File: config.mk
export PLATFORM = ihp-sg13g2
export DESIGN_NAME = adsr_envelope
export DESIGN_NICKNAME = d
export VERILOG_FILES = /design/src/rtl/apu_pkg.sv /design/src/rtl/envelope_scaler.sv /design/src/rtl/adsr_envelope.sv
export SDC_FILE = /design/constraint.sdc
export NUM_CORES = 1
export LEC_CHECK = 0
export ABC_AREA = 1
export BUFFER_PORTS_ARGS = -buffer_cell sg13g2_buf_2
export CAP_MARGIN = 20
export CORE_ASPECT_RATIO = 0.9
export CORE_MARGIN = 25
export CORE_UTILIZATION = 60
export CTS_CLUSTER_DIAMETER = 50
export CTS_CLUSTER_SIZE = 8
export DETAILED_ROUTE_END_ITERATION = 8
export PLACE_DENSITY_LB_ADDON = 0.05
export REMOVE_ABC_BUFFERS = 1
export SYNTH_ARGS = -nofsm -noshare
export SYNTH_HDL_FRONTEND = slang
export SYNTH_SLANG_ARGS = --single-unit
File: constraint.sdc
create_clock -name clk_i -period 6.3 [get_ports clk_i]
set_clock_uncertainty 0.15 [all_clocks]
set_input_delay 1.26 -clock clk_i [delete_from_list [all_inputs] [get_ports clk_i]]
set_output_delay 1.26 -clock clk_i [all_outputs]
set_load 0.01 [all_outputs]
File: src/rtl/apu_pkg.sv
// Shared APU voice types: ADSR state enum and software-visible phase codes.
package apu_pkg;

    typedef enum logic [2:0] {
        ADSR_IDLE    = 3'd0,
        ADSR_ATTACK  = 3'd1,
        ADSR_DECAY   = 3'd2,
        ADSR_SUSTAIN = 3'd3,
        ADSR_RELEASE = 3'd4
    } adsr_state_t;

    localparam logic [2:0] ADSR_PHASE_IDLE    = 3'd0;
    localparam logic [2:0] ADSR_PHASE_ATTACK  = 3'd1;
    localparam logic [2:0] ADSR_PHASE_DECAY   = 3'd2;
    localparam logic [2:0] ADSR_PHASE_SUSTAIN = 3'd3;
    localparam logic [2:0] ADSR_PHASE_RELEASE = 3'd4;

endpackage

File: src/rtl/envelope_scaler.sv
// Registered signed-sample x unsigned-gain multiply; gain is the top 16 envelope bits.
module envelope_scaler #(
    parameter int SAMPLE_WIDTH = 16
) (
    input  logic                    clk_i,
    input  logic                    rst_i,
    input  logic [SAMPLE_WIDTH-1:0] sample_i,
    input  logic [15:0]             gain_i,
    output logic [SAMPLE_WIDTH-1:0] sample_o
);

    logic signed [SAMPLE_WIDTH+16:0] prod;
    logic                            prod_unused;

    // Zero-extended gain keeps the multiply signed x unsigned; |result| <= |sample|.
    assign prod        = $signed(sample_i) * $signed({1'b0, gain_i});
    assign prod_unused = ^{prod[SAMPLE_WIDTH+16], prod[15:0]};

    always_ff @(posedge clk_i) begin
        if (rst_i) sample_o <= '0;
        else       sample_o <= prod[SAMPLE_WIDTH+15:16];
    end

endmodule

File: src/rtl/adsr_envelope.sv
// ADSR envelope generator for one APU voice, advanced on sample_tick_i.
// Optional ADSR_ENVELOPE_APPLY_EN scales sample_i by the envelope; otherwise sample_i is registered through.
module adsr_envelope #(
    parameter int ENV_WIDTH    = 32,
    parameter int SAMPLE_WIDTH = 16
) (
    input  logic                    clk_i,
    input  logic                    rst_i,
    input  logic                    sample_tick_i,
    input  logic                    adsr_enable_i,
    input  logic                    adsr_start_i,
    input  logic [ENV_WIDTH-1:0]    attack_step_i,
    input  logic [ENV_WIDTH-1:0]    decay_step_i,
    input  logic [ENV_WIDTH-1:0]    release_step_i,
    input  logic [ENV_WIDTH-1:0]    sustain_duration_i,
    input  logic [ENV_WIDTH-1:0]    attack_level_i,
    input  logic [ENV_WIDTH-1:0]    sustain_level_i,
    input  logic [SAMPLE_WIDTH-1:0] sample_i,
    output logic [ENV_WIDTH-1:0]    envelope_o,
    output logic [2:0]              phase_o,
    output logic                    adsr_idle_o,
    output logic [SAMPLE_WIDTH-1:0] sample_o
);
    import apu_pkg::*;

    adsr_state_t          state;
    logic [ENV_WIDTH-1:0] env;
    logic [ENV_WIDTH-1:0] sus_cnt;
    logic [ENV_WIDTH:0]   att_sum;
    logic [ENV_WIDTH:0]   dec_floor;

    // One extra bit so level + step comparisons never wrap.
    assign att_sum   = {1'b0, env} + {1'b0, attack_step_i};
    assign dec_floor = {1'b0, sustain_level_i} + {1'b0, decay_step_i};

    always_ff @(posedge clk_i) begin
        if (rst_i) begin
            state   <= ADSR_IDLE;
            env     <= '0;
            sus_cnt <= '0;
        end else if (!adsr_enable_i) begin
            state <= ADSR_IDLE;
            env   <= '0;
        end else if (adsr_start_i) begin
            // Retrigger keeps the current level to avoid a click.
            state <= ADSR_ATTACK;
        end else if (sample_tick_i) begin
            case (state)
                ADSR_ATTACK: begin
                    if (att_sum >= {1'b0, attack_level_i}) begin
                        env   <= attack_level_i;
                        state <= ADSR_DECAY;
                    end else begin
                        env <= att_sum[ENV_WIDTH-1:0];
                    end
                end
                ADSR_DECAY: begin
                    if ({1'b0, env} <= dec_floor) begin
                        env     <= sustain_level_i;
                        sus_cnt <= sustain_duration_i;
                        state   <= ADSR_SUSTAIN;
                    end else begin
                        env <= env - decay_step_i;
                    end
                end
                ADSR_SUSTAIN: begin
                    if (sus_cnt == '0) state <= ADSR_RELEASE;
                    else               sus_cnt <= sus_cnt - 1'b1;
                end
                ADSR_RELEASE: begin
                    if (env <= release_step_i) begin
                        env   <= '0;
                        state <= ADSR_IDLE;
                    end else begin
                        env <= env - release_step_i;
                    end
                end
                default: ;
            endcase
        end
    end

    assign envelope_o  = env;
    assign phase_o     = state;
    assign adsr_idle_o = (state == ADSR_IDLE);

`ifdef ADSR_ENVELOPE_APPLY_EN
    envelope_scaler #(.SAMPLE_WIDTH(SAMPLE_WIDTH)) u_scaler (
        .clk_i    (clk_i),
        .rst_i    (rst_i),
        .sample_i (sample_i),
        .gain_i   (env[ENV_WIDTH-1 -: 16]),
        .sample_o (sample_o)
    );
`else
    always_ff @(posedge clk_i) begin
        if (rst_i) sample_o <= '0;
        else       sample_o <= sample_i;
    end
`endif

endmodule

Word level (Yosys, flattened, before mapping)

Index checks and enable logic that the tools add are counted.

Memories kept: 0
Output and inout port bits: 52
Flip-flop bits (word level): 83
Memory bits (read-only): 0
Logic and storage cells: 55
Memory bits (writable): 0
Bits in latches: 0

Multiply operators: 0
Div/mod/pow operators: 0
Order comparisons: 3
Bitwise logic cells: 2
Shift-type cells: 0
Muxes and demuxes: 14
Reductions and logical operators: 13
Equal/unequal tests: 13
$add $sub $neg: 5

Operator list:

| cell                                                | count |
|---|---|
| two-way mux 32 bit                                  | 5 |
| one-hot mux 32 bit (3 select lines)                 | 1 |
| adder 32 x 32 -> 33 bit                             | 2 |
| one-hot mux 32 bit (2 select lines)                 | 1 |
| subtractor 32 bit                                   | 2 |
| greater-or-equal comparator 33 x 32 -> 1 bit        | 1 |
| <= comparator 32 x 33 -> 1 bit                      | 1 |
| <= comparator 32 bit                                | 1 |
| logical NOT 32 bit                                  | 1 |
| subtractor 32 x 1 -> 32 bit, second input constant  | 1 |
| AND reduction 6 bit                                 | 3 |
| two-way mux 3 bit                                   | 4 |
| != test 3 bit, second input constant                | 4 |
| one-hot mux 3 bit (4 select lines)                  | 1 |
| != test 2 bit, second input constant                | 5 |
| equality test 3 x 2 -> 1 bit, second input constant | 2 |
| nonzero test 5 bit                                  | 1 |
| nonzero test 2 bit                                  | 2 |
| nonzero test 4 bit                                  | 1 |
| equality test 3 x 1 -> 1 bit, second input constant | 1 |
| equality test 3 bit, second input constant          | 1 |
| logical NOT 3 bit                                   | 1 |
| AND reduction 3 bit                                 | 1 |
| nonzero test 3 bit                                  | 1 |
| 4 further kinds                                     | 6 |

Logic depth before layout (Yosys ltp)

Gate-level depths: netlist of run 1.

Depth after elaboration: 6
Mapped depth: 55

Least setup slack after synthesis of run 1

No wires, ideal clock.

Kind: input to register
Start: in decay_step_i[1]
End: reg sus_cnt[3]
Cell stages on the path: 43
Library setup time: 0.124 ns
Path buffers: 3
Arrival time: 4.002 ns
Path slack: 2.025 ns
Cells stage by stage: buf_4 > xor2_1 > nand2_1 > nand2_1 > nand3_1 > nand2_1 > nand3_1 > nand2_1 > nand3_1 > nand2_2 > nand2_1 > nand2_1 > nand2_1 > nand2_1 > nand2_1 > nand2_1 > nand2_1 > nand2_1 > [... 7 more ...] > nand2b_1 > nand2b_1 > a21oi_1 > nand2b_1 > nand2b_1 > nand2_1 > o21ai_1 > nand2_1 > xor2_1 > nor2_1 > nor2_1 > nand3_1 > nand2_2 > inv_2 > buf_8 > buf_16 > o21ai_1 > a21oi_1

Cells in the longest elaborated chain, start to end: 4

Ends and longest elaborated chain:

| what                                 | line                | source |
|---|---|---|
| from (decl)                          | adsr_envelope.sv:13 | `input logic [ENV_WIDTH-1:0] decay_step_i,` |
| adder 32 x 32 -> 33 bit              | adsr_envelope.sv:34 | `assign dec_floor = {1'b0, sustain_level_i} + {1'b0, decay_step_i};` |
| <= comparator 32 x 33 -> 1 bit       | adsr_envelope.sv:58 | `if ({1'b0, env} <= dec_floor) begin` |
| != test 2 bit (no source line)       | --                  |  |
| AND reduction 6 bit (no source line) | --                  |  |
| to (signal assigned)                 | adsr_envelope.sv:60 | `sus_cnt <= sustain_duration_i;` |
| to (signal assigned)                 | adsr_envelope.sv:68 | `else sus_cnt <= sus_cnt - 1'b1;` |
| to (decl)                            | adsr_envelope.sv:28 | `logic [ENV_WIDTH-1:0] sus_cnt;` |

No other way between the ends.
A chain may end at the register's enable or synchronous reset.

Final worst setup path of run 1

Start: in attack_step_i[0]
End: reg env[14] (netlist: envelope_o[14])

Cells in the longest elaborated chain, start to end: 4

Ends and longest elaborated chain:

| what                                         | line                | source |
|---|---|---|
| from (decl)                                  | adsr_envelope.sv:12 | `input logic [ENV_WIDTH-1:0] attack_step_i,` |
| adder 32 x 32 -> 33 bit *                    | adsr_envelope.sv:33 | `assign att_sum = {1'b0, env} + {1'b0, attack_step_i};` |
| greater-or-equal comparator 33 x 32 -> 1 bit | adsr_envelope.sv:50 | `if (att_sum >= {1'b0, attack_level_i}) begin` |
| two-way mux 32 bit *                         | adsr_envelope.sv:50 |  |
| one-hot mux 32 bit (3 select lines) *        | adsr_envelope.sv:48 | `case (state)` |
| to (signal assigned)                         | adsr_envelope.sv:51 | `env <= attack_level_i;` |
| to (signal assigned)                         | adsr_envelope.sv:54 | `env <= att_sum[ENV_WIDTH-1:0];` |
| to (signal assigned)                         | adsr_envelope.sv:59 | `env <= sustain_level_i;` |
| to (decl)                                    | adsr_envelope.sv:27 | `logic [ENV_WIDTH-1:0] env;` |

Every way passes the cells marked *; elsewhere a longest branch is shown, timed or not.

==> results.sh, run 1 <==
export IMPL_yosysTopAreaCell="dfrbpq_1"
export IMPL_cp_end_kind="register"
export IMPL_cts_buffer_depth=2
export IMPL_taps=0
export IMPL_syn_area_per_cell_sq_um=10.3
export IMPL_grt_pass1_vias=14400
export IMPL_drt_initial_drc_count=1156
export IMPL_hpwl_mm=54.1
export IMPL_hold_viol_final=0
export IMPL_die_height_um=237
export IMPL_yosysWarningCount=1
export IMPL_startpoint_type="input pin"
export IMPL_synthFlopType="dfrbpq_1"
export IMPL_crit_slowest_cell="buf_1"
export IMPL_crit_type="in -> reg"
export IMPL_synth_cell_area_sq_um=23300
export IMPL_worst_pin_slew_ns=0.322
export IMPL_p_leak_uw=0.884
export IMPL_path_delay_family="simple AND/OR/NAND/NOR gates"
export IMPL_clkTransAtPathRegs_ns=0.03
export IMPL_ys_types=35
export IMPL_crit_fanout=8
export IMPL_route_vias_total=14900
export IMPL_final_fill_count=2268
export IMPL_first_pass_iters=5
export IMPL_syn_inst=2249
export IMPL_drc=0
export IMPL_avgRoutedWirePerCell_um=24.1
export IMPL_drv_fanout=1
export IMPL_timing_setup_tns_ns=0
export IMPL_cts_tree="built"
export IMPL_stdcell_area_sq_um=25700
export IMPL_crit_arrival_ns=5.13
export IMPL_slew_violations=0
export IMPL_crit_path_max_incr_delay_ns=0.22
export IMPL_vias_per_cell=5.71
export IMPL_die_area_sq_um=61000
export IMPL_cts_made_buffers=17
export IMPL_post_cts_resized=0
export IMPL_cts_hold_buf=0
export IMPL_grt_pass1_wl_mm=95.0
export IMPL_io_pins=265
export IMPL_finalCritPeriodShare_pct=81.1
export IMPL_cpMostUsedCell="nand2_1"
export IMPL_status="complete, but fails checks"
export IMPL_fin_hold_ws_ns=0.164
export IMPL_portBuffers=264
export IMPL_die_w_um=258
export IMPL_multiInputGateArea_sq_um=15600
export IMPL_nets=2803
export IMPL_seq_area_frac_synth_pct=17.5
export IMPL_antennaDiodeCount=0
export IMPL_postRouteAntennaNets=0
export IMPL_cts_setup_buffers=0
export IMPL_post_dp_cell_area_sq_um=24900
export IMPL_grt_ovfl_total=0
export IMPL_max_freq_ghz=0.196
export IMPL_reg2reg_slack_ns=1.80
export IMPL_postSynthRegisterBits=83
export IMPL_clock_sinks=83
export IMPL_worst_ep_required_time_ns=6.32
export IMPL_place_gp_congestion=0.562
export IMPL_drive_gt1_share_pct=15.4
export IMPL_cts_htree_levels=4
export IMPL_final_core_util_pct=67.2
export IMPL_relSlewSlack_pct=87.2
export IMPL_violations="max-fanout violations"
export IMPL_ys_top_cells_by_area="dfrbpq_1 (17%), nand2_1 (17%), a21oi_1 (8.9%)"
export IMPL_cellPowerDensity_nw_per_um2=65.8
export IMPL_fin_crit_ns=5.11
export IMPL_hold_class="reg -> reg"
export IMPL_wirelength_mm=62.6
export IMPL_grtUsageTotal_pct=13.4
export IMPL_rsz0062_at_grt="false"
export IMPL_insertion_delay_ns=0.30
export IMPL_initial_core_util_pct=60.7
export IMPL_path_buf_inv=4
export IMPL_maxCapViolCount=0
export IMPL_regArea_sq_um=4070
export IMPL_root_buffer="buf_8"
export IMPL_coreArea_sq_um=38300
export IMPL_grt_max_degree=17
export IMPL_synth_top_area_share_pct=17.5
export IMPL_setup_viol=0
export IMPL_antenna_found_initial=0
export IMPL_rows=49
export IMPL_ir_drop_mv=2.94
export IMPL_area_growth_pct=10.6
layout make-up:
class	count	area share (%)
timing repair buffer	352	11.8
sequential	83	15.8
clock inverter	13	0.275
clock buffer	17	2.91
tie	83	2.34
multi-input combinational	1773	60.5
inverter	280	6.36
report_power, final:
group	internal, uW	switching, uW	total (uW)
registers	721	3.58	725
clock network	386	205	592
logic	148	229	377
total	1260	437	1690
sequential cells by signal (all words and copies together), names as in the netlist:
signal and cells:
envelope_o 32, phase_o 3, sus_cnt 32, sample_o 16
worst min-delay path, stage by stage (launching register included):
cell and delay, ns:
dfrbpq_1 0.17, a21oi_1 0.08, nor2_1 0.03
kinds of logic after synthesis:
group,Yosys count,synth area share (%)
compound gates,410,16.5
xor+xnor,123,7.67
buf+inv,392,15.5
flops,83,17.5
mux,1,0.0780
other cells,1,0.0312
simple gates,1239,42.7
cell usage after synthesis, types with 8 or more instances:
| master | number |
|---|---|
| a21oi_1 | 229 |
| nand4_1 | 12 |
| inv_2 | 29 |
| inv_1 | 241 |
| nand3_1 | 145 |
| nand2_1 | 559 |
| nor2b_1 | 75 |
| buf_8 | 40 |
| nand2b_1 | 86 |
| nor2_1 | 261 |
| o21ai_1 | 127 |
| dfrbpq_1 | 83 |
| buf_4 | 21 |
| nand2_2 | 49 |
| buf_16 | 9 |
| a21o_1 | 11 |
| a22oi_1 | 40 |
| inv_4 | 9 |
| nor3_1 | 13 |
| and2_1 | 8 |
| nor2_2 | 24 |
| buf_1 | 36 |
| xnor2_1 | 84 |
| xor2_1 | 39 |
through the flow:
| step | worst slack [ns] | total power [uW] | cells |
|---|---|---|---|
| final | 1.19 | 1690 | 2601 |
| after global routing | 0.716 | 1770 | 2601 |
| after CTS | 1.21 | 1700 | 2601 |
| after detailed placement | 0.920 | 1100 | 2571 |
| after global placement | 0.984 | 1090 | 2571 |
| after floorplan | 1.69 | 965 | 2219 |
cells in the final DEF, fill, tap and decap left out, drive strengths merged:
cell type  instances
or2                2
xor2              39
mux2               1
xnor2             84
o21ai            127
nand4             12
dfrbpq            83
nor4               2
nor3              15
tiehi             83
a21o              11
and2               8
buf              369
a22oi             40
nor2             285
inv              293
nand2            608
nand3            145
nor2b             75
a21oi            232
nand2b            87
routing by layer:
layer,GRT usage (%),routed length (um),vias to the layer above
Metal1,-,-,7729
Metal4,0.773,4110,11
Metal5,0,139,-
Metal2,32.8,31100,6558
Metal3,21.2,27300,561
worst paths after layout:
kind	start	depth (start not counted)	end
setup reg to reg	envelope_o[0]	44	envelope_o[14]
setup / recovery	attack_step_i[0]	44	envelope_o[14]
hold / removal	sus_cnt[31]	2	sus_cnt[31]
hold reg to reg	sus_cnt[31]	2	sus_cnt[31]
Power figures use the tool's default switching activity.
==> inputs of run 2 (changes only) <==
- CORE_UTILIZATION: 60 -> 54
- clock period: 6.3 -> 4.3 ns (I/O delays scaled with it)
==> run 2 against run 1 <==
The flow finishes with violations (max-fanout violations, negative setup slack). Routed wire length up 11%. Critical endpoint is now envelope_o[3]. Largest power group unchanged. Sequential power rose by 46%. Combinational power rose by 77%.
==> results.sh, run 2 (synthesis gave the netlist of run 1 again) <==
export IMPL_status="complete, but fails checks"
export IMPL_violations="max-fanout violations, negative setup slack"
export IMPL_nets=3132
export IMPL_route_vias_total=16400
export IMPL_rows=51
export IMPL_drt_initial_drc_count=1149
export IMPL_seqPwrFrac_pct=40.7
export IMPL_crit_arrival_ns=4.39
export IMPL_layout_commonest_cell="nand2_1"
export IMPL_drive_gt1_share_pct=18.7
export IMPL_worst_pin_slew_ns=0.305
export IMPL_grt_pass1_wl_mm=102
export IMPL_place_gp_congestion=0.562
export IMPL_setup_ws_ns=-0.0437
export IMPL_setup_viol=2
export IMPL_cts_htree_levels=4
export IMPL_cts_hold_buf=0
export IMPL_crit_type="in -> reg"
export IMPL_p_sw_uw=696
export IMPL_insertion_delay_ns=0.31
export IMPL_initial_core_util_pct=55.4
export IMPL_antenna_found_initial=0
export IMPL_cp_end_kind="register"
export IMPL_grt_ovfl_total=0
export IMPL_hpwl_mm=58.4
export IMPL_portBuffers=264
export IMPL_hold_viol_final=0
export IMPL_p_leak_uw=0.945
export IMPL_antennaDiodeCount=0
export IMPL_ir_drop_mv=9.22
export IMPL_clkTransAtPathRegs_ns=0.03
export IMPL_postRouteAntennaNets=0
export IMPL_final_fill_count=2403
export IMPL_first_pass_iters=5
export IMPL_finalCritPeriodShare_pct=101
export IMPL_hold_class="reg -> reg"
export IMPL_relSlewSlack_pct=87.8
export IMPL_worst_ep_required_time_ns=4.34
export IMPL_startpoint_type="input pin"
export IMPL_max_freq_ghz=0.230
export IMPL_cellPowerDensity_nw_per_um2=89.7
export IMPL_vias_per_cell=5.58
export IMPL_die_height_um=247
export IMPL_die_area_sq_um=66400
export IMPL_whs_path_depth=2
export IMPL_crit_path_max_incr_delay_ns=0.20
export IMPL_grt_max_degree=17
export IMPL_clock_sinks=83
export IMPL_coreArea_sq_um=42000
export IMPL_wirelength_mm=69.8
export IMPL_root_buffer="buf_8"
export IMPL_regArea_sq_um=4070
export IMPL_combPwrFrac_pct=25.6
export IMPL_avgRoutedWirePerCell_um=23.8
export IMPL_cts_made_buffers=17
export IMPL_power_share_clock_pct=33.7
export IMPL_grt_pass1_vias=15500
export IMPL_cpMostUsedCell="nand2_1"
export IMPL_maxCapViolCount=0
export IMPL_crit_fanout=7
export IMPL_final_cell_mix="nand2_1 (507), buf_1 (367), buf_2 (281), inv_1 (250), nor2_1 (239)"
export IMPL_rsz0062_at_grt="true"
export IMPL_grtUsageTotal_pct=13.1
export IMPL_cts_buffer_depth=2
export IMPL_multiInputGateArea_sq_um=16000
export IMPL_slew_violations=0
export IMPL_drv_fanout=1
export IMPL_dp_cells=2823
export IMPL_r2r_cells=45
export IMPL_die_w_um=269
export IMPL_swShare_pct=26.7
export IMPL_fin_crit_ns=4.34
export IMPL_post_dp_cell_area_sq_um=27100
export IMPL_final_cells=2930
export IMPL_cts_tree="built"
export IMPL_io_pins=265
export IMPL_crit_slowest_cell="o21ai_1"
export IMPL_taps=0
export IMPL_power_internal_uw=1910
export IMPL_area_growth_pct=24.9
export IMPL_reg2reg_slack_ns=0.14
export IMPL_stdcell_area_sq_um=29100
export IMPL_drc=0
[run 2: through the flow]
stage | hold WS (ns) | power [uW] | setup TNS, ns | util (%) | worst slack [ns]
2_1_floorplan | 0.132 | 1410 | 0 | - | 0.0903
3_3_place_gp | 0.148 | 1660 | -17.56 | 64.6 | -0.333
3_5_place_dp | 0.150 | 1680 | -20.06 | 64.6 | -0.376
4_1_cts | 0.159 | 2560 | 0 | 66.6 | 0.000913
5_1_grt | 0.195 | 2720 | -15.43 | 69.2 | -0.365
6_report | 0.166 | 2610 | -0.0806 | 69.2 | -0.0437
[run 2: repair_timing]
action                     4_1_cts  5_1_grt
setup buffers                    1       78
setup endpoints to repair       21       67
gates resized for setup          1      119
pin swaps                        0       56
[run 2: area by class of cell]
| type | instances | area share (%) |
|---|---|---|
| clock buffers | 17 | 2.58 |
| clock inverters | 13 | 0.244 |
| inverters | 280 | 5.68 |
| multi-input cells | 1773 | 54.9 |
| flip-flops and latches | 83 | 14.0 |
| tie cells | 83 | 2.07 |
| repair buffers | 681 | 20.5 |
[run 2: path summary, 6_finish.rpt]
path,startpoint,end
setup / recovery,attack_step_i[0],envelope_o[3]
hold / removal,sus_cnt[31],sus_cnt[31]
setup reg to reg,envelope_o[0],envelope_o[3]
hold reg to reg,sus_cnt[31],sus_cnt[31]
[run 2: worst max-delay path, delay by kind of cell]
family	cells	cell delay, ns
AO/OA/AOI/OAI	3	0.49
AND/OR/NAND/NOR	36	2.55
buffers and inverters	6	0.46
[run 2: layer usage]
layer | share of wire [%] | vias to the layer above | routed length (um) | GRT usage (%)
Metal3 | 44 | 715 | 30900 | 21.7
Metal2 | 48 | 7227 | 33300 | 31.3
Metal4 | 7.9 | 12 | 5490 | 0.497
Metal5 | 0.12 | - | 82 | 0
Metal1 | - | 8396 | - | -
[run 2: power groups by stage]
stage,registers (uW),logic (uW),clock network [uW]
finish,1060,666,879
detailed placement,1070,607,0
CTS,1060,612,889
floorplan,1070,340,0
global route,1060,734,927
global placement,1070,593,0
==> inputs of run 3 (changes only) <==
- SETUP_SLACK_MARGIN: unset -> 0.1
==> run 3 against run 2 <==
The flow still finishes with violations (max-fanout violations, negative setup slack). Total power grew 2.0%. Global-route usage increased by 0.28 points. Final area rose by 4.9%. Routed wire length grew 4.1%. Register-to-register slack lost 0.04 ns. Clock power rose by 0.5%. Largest power group unchanged.
==> results.sh, run 3 (synthesis gave the netlist of run 1 again) <==
export IMPL_status="complete, but fails checks"
export IMPL_violations="max-fanout violations, negative setup slack"
export IMPL_io_pins=265
export IMPL_coreArea_sq_um=42000
export IMPL_wirelength_mm=72.7
export IMPL_die_height_um=247
export IMPL_nets=3231
export IMPL_cellPowerDensity_nw_per_um2=87.2
export IMPL_crit_fanout=3
export IMPL_clkTransAtPathRegs_ns=0.03
export IMPL_taps=0
export IMPL_grt_ovfl_total=0
export IMPL_max_freq_ghz=0.227
export IMPL_timing_setup_tns_ns=-1.89
export IMPL_worst_pin_slew_ns=0.320
export IMPL_drc=0
export IMPL_cts_made_buffers=17
export IMPL_initial_core_util_pct=55.4
export IMPL_final_core_util_pct=72.6
export IMPL_r2r_cells=48
export IMPL_crit_slowest_cell="nand2b_2"
export IMPL_grt_max_degree=17
export IMPL_maxCapViolCount=0
export IMPL_regToRegStartpoint="envelope_o[1]"
export IMPL_worst_ep_required_time_ns=4.33
export IMPL_whs_endpoint="sus_cnt[29]"
export IMPL_hold_class="reg -> reg"
export IMPL_whs_path_depth=2
export IMPL_place_gp_congestion=0.562
export IMPL_cts_htree_levels=4
export IMPL_grt_pass1_vias=15800
export IMPL_grt_pass1_wl_mm=105
export IMPL_reg2reg_slack_ns=0.10
export IMPL_grtUsageTotal_pct=13.4
export IMPL_metal2_length_mm=35.3
export IMPL_hold_start="sus_cnt[29]"
export IMPL_insertion_delay_ns=0.31
export IMPL_startpoint_type="input pin"
export IMPL_rows=51
export IMPL_setup_ws_ns=-0.114
export IMPL_cts_tree="built"
export IMPL_avgRoutedWirePerCell_um=24.0
export IMPL_slew_violations=0
export IMPL_fin_crit_ns=4.41
export IMPL_drt_initial_drc_count=1311
export IMPL_cpMostUsedCell="buf_1"
export IMPL_die_area_sq_um=66400
export IMPL_route_vias_total=17100
export IMPL_rsz0062_at_grt="true"
export IMPL_root_buffer="buf_8"
export IMPL_area_growth_pct=31.0
export IMPL_drive_gt1_share_pct=21.2
export IMPL_layout_commonest_cell="nand2_1"
export IMPL_final_cell_mix="nand2_1 (473), buf_1 (441), buf_2 (290), inv_1 (247), nor2_1 (222)"
export IMPL_relSlewSlack_pct=87.2
export IMPL_wl_metal3_mm=31.5
export IMPL_postRouteAntennaNets=0
export IMPL_first_pass_iters=5
export IMPL_antennaDiodeCount=0
export IMPL_vias_per_cell=5.66
export IMPL_hpwl_mm=58.4
export IMPL_crit_arrival_ns=4.44
export IMPL_setup_viol=42
export IMPL_die_w_um=269
export IMPL_crit_type="in -> reg"
export IMPL_clock_sinks=83
export IMPL_drv_fanout=1
export IMPL_portBuffers=264
export IMPL_finalCritPeriodShare_pct=103
export IMPL_cts_buffer_depth=2
export IMPL_hold_viol_final=0
export IMPL_top_layer_used="Metal5"
export IMPL_cp_end_kind="register"
export IMPL_dr_wl_metal4_mm=5.81
export IMPL_reg2reg_to="envelope_o[13]"
export IMPL_crit_path_max_incr_delay_ns=0.13
export IMPL_p_leak_uw=0.896
export IMPL_ir_drop_mv=9.12
export IMPL_cts_hold_buf=0
export IMPL_power_uw=2660
export IMPL_antenna_found_initial=0
-- run 3: cell count changes in the layout (fill, tap and decap cells not counted), moves of 17 or more --
| cell | before | now |
|---|---|---|
| buf_1 | 367 | 441 |
| nand2_1 | 507 | 473 |
| nor2_1 | 239 | 222 |
| nand2_2 | 101 | 135 |
| nor2_2 | 46 | 63 |
-- run 3: layout make-up --
| type | instances | area, sq um |
|---|---|---|
| multi-input combinational | 1773 | 16200 |
| fill | 2267 | 11500 |
| timing repair buffer | 780 | 7120 |
| sequential | 83 | 4070 |
| inverter | 280 | 1650 |
| clock buffer | 17 | 749 |
| tie | 83 | 602 |
| clock inverter | 13 | 70.8 |
-- run 3: metal layers --
metal / GRT usage [%] / vias to the layer above
Metal2: 32.4 / 7646
Metal4: 0.465 / 9
Metal1: - / 8594
Metal3: 21.8 / 887
Metal5: 0 / -
-- run 3: worst max-delay path by stage --
stage	start	to	slack, ns	cells past startpoint
after global placement	sustain_level_i[0]	envelope_o[25]	-0.33	44
after CTS	decay_step_i[1]	envelope_o[18]	0.10	46
after detailed placement	sustain_level_i[0]	envelope_o[6]	-0.38	46
final	decay_step_i[3]	envelope_o[13]	-0.11	49
after global routing	attack_step_i[0]	envelope_o[18]	-0.36	52
after floorplan	sustain_level_i[0]	envelope_o[16]	0.09	45
-- run 3: power by group --
| group | internal, uW | switching [uW] | total, uW |
|---|---|---|---|
| logic | 313 | 400 | 713 |
| registers | 1060 | 5.29 | 1060 |
| clock network | 566 | 316 | 883 |
| total | 1940 | 721 | 2660 |
-- run 3: metrics by stage --
stage          setup slack, ns  cell area, sq um  hold slack (ns)  cells
3_5_place_dp            -0.376             27100            0.150   2823
6_report                -0.114             30500            0.185   3029
5_1_grt                 -0.361             30500            0.207   3029
2_1_floorplan           0.0903             21900            0.132   2219
4_1_cts                  0.101             28500            0.159   2919
3_3_place_gp            -0.333             27100            0.148   2823
-- run 3: repair_timing --
action | in CTS | in global routing
setup buffers | 66 | 110
pin swaps | 13 | 97
setup endpoints to repair | 66 | 67
resized for setup | 20 | 221
gates cloned | 0 | 0
-- run 3: worst max-delay path: cells and delay by family --
kind / cells / cell delay [ns]
AO/OA/AOI/OAI: 2 / 0.22
buffers and inverters: 31 / 2.09
AND/OR/NAND/NOR: 16 / 1.26
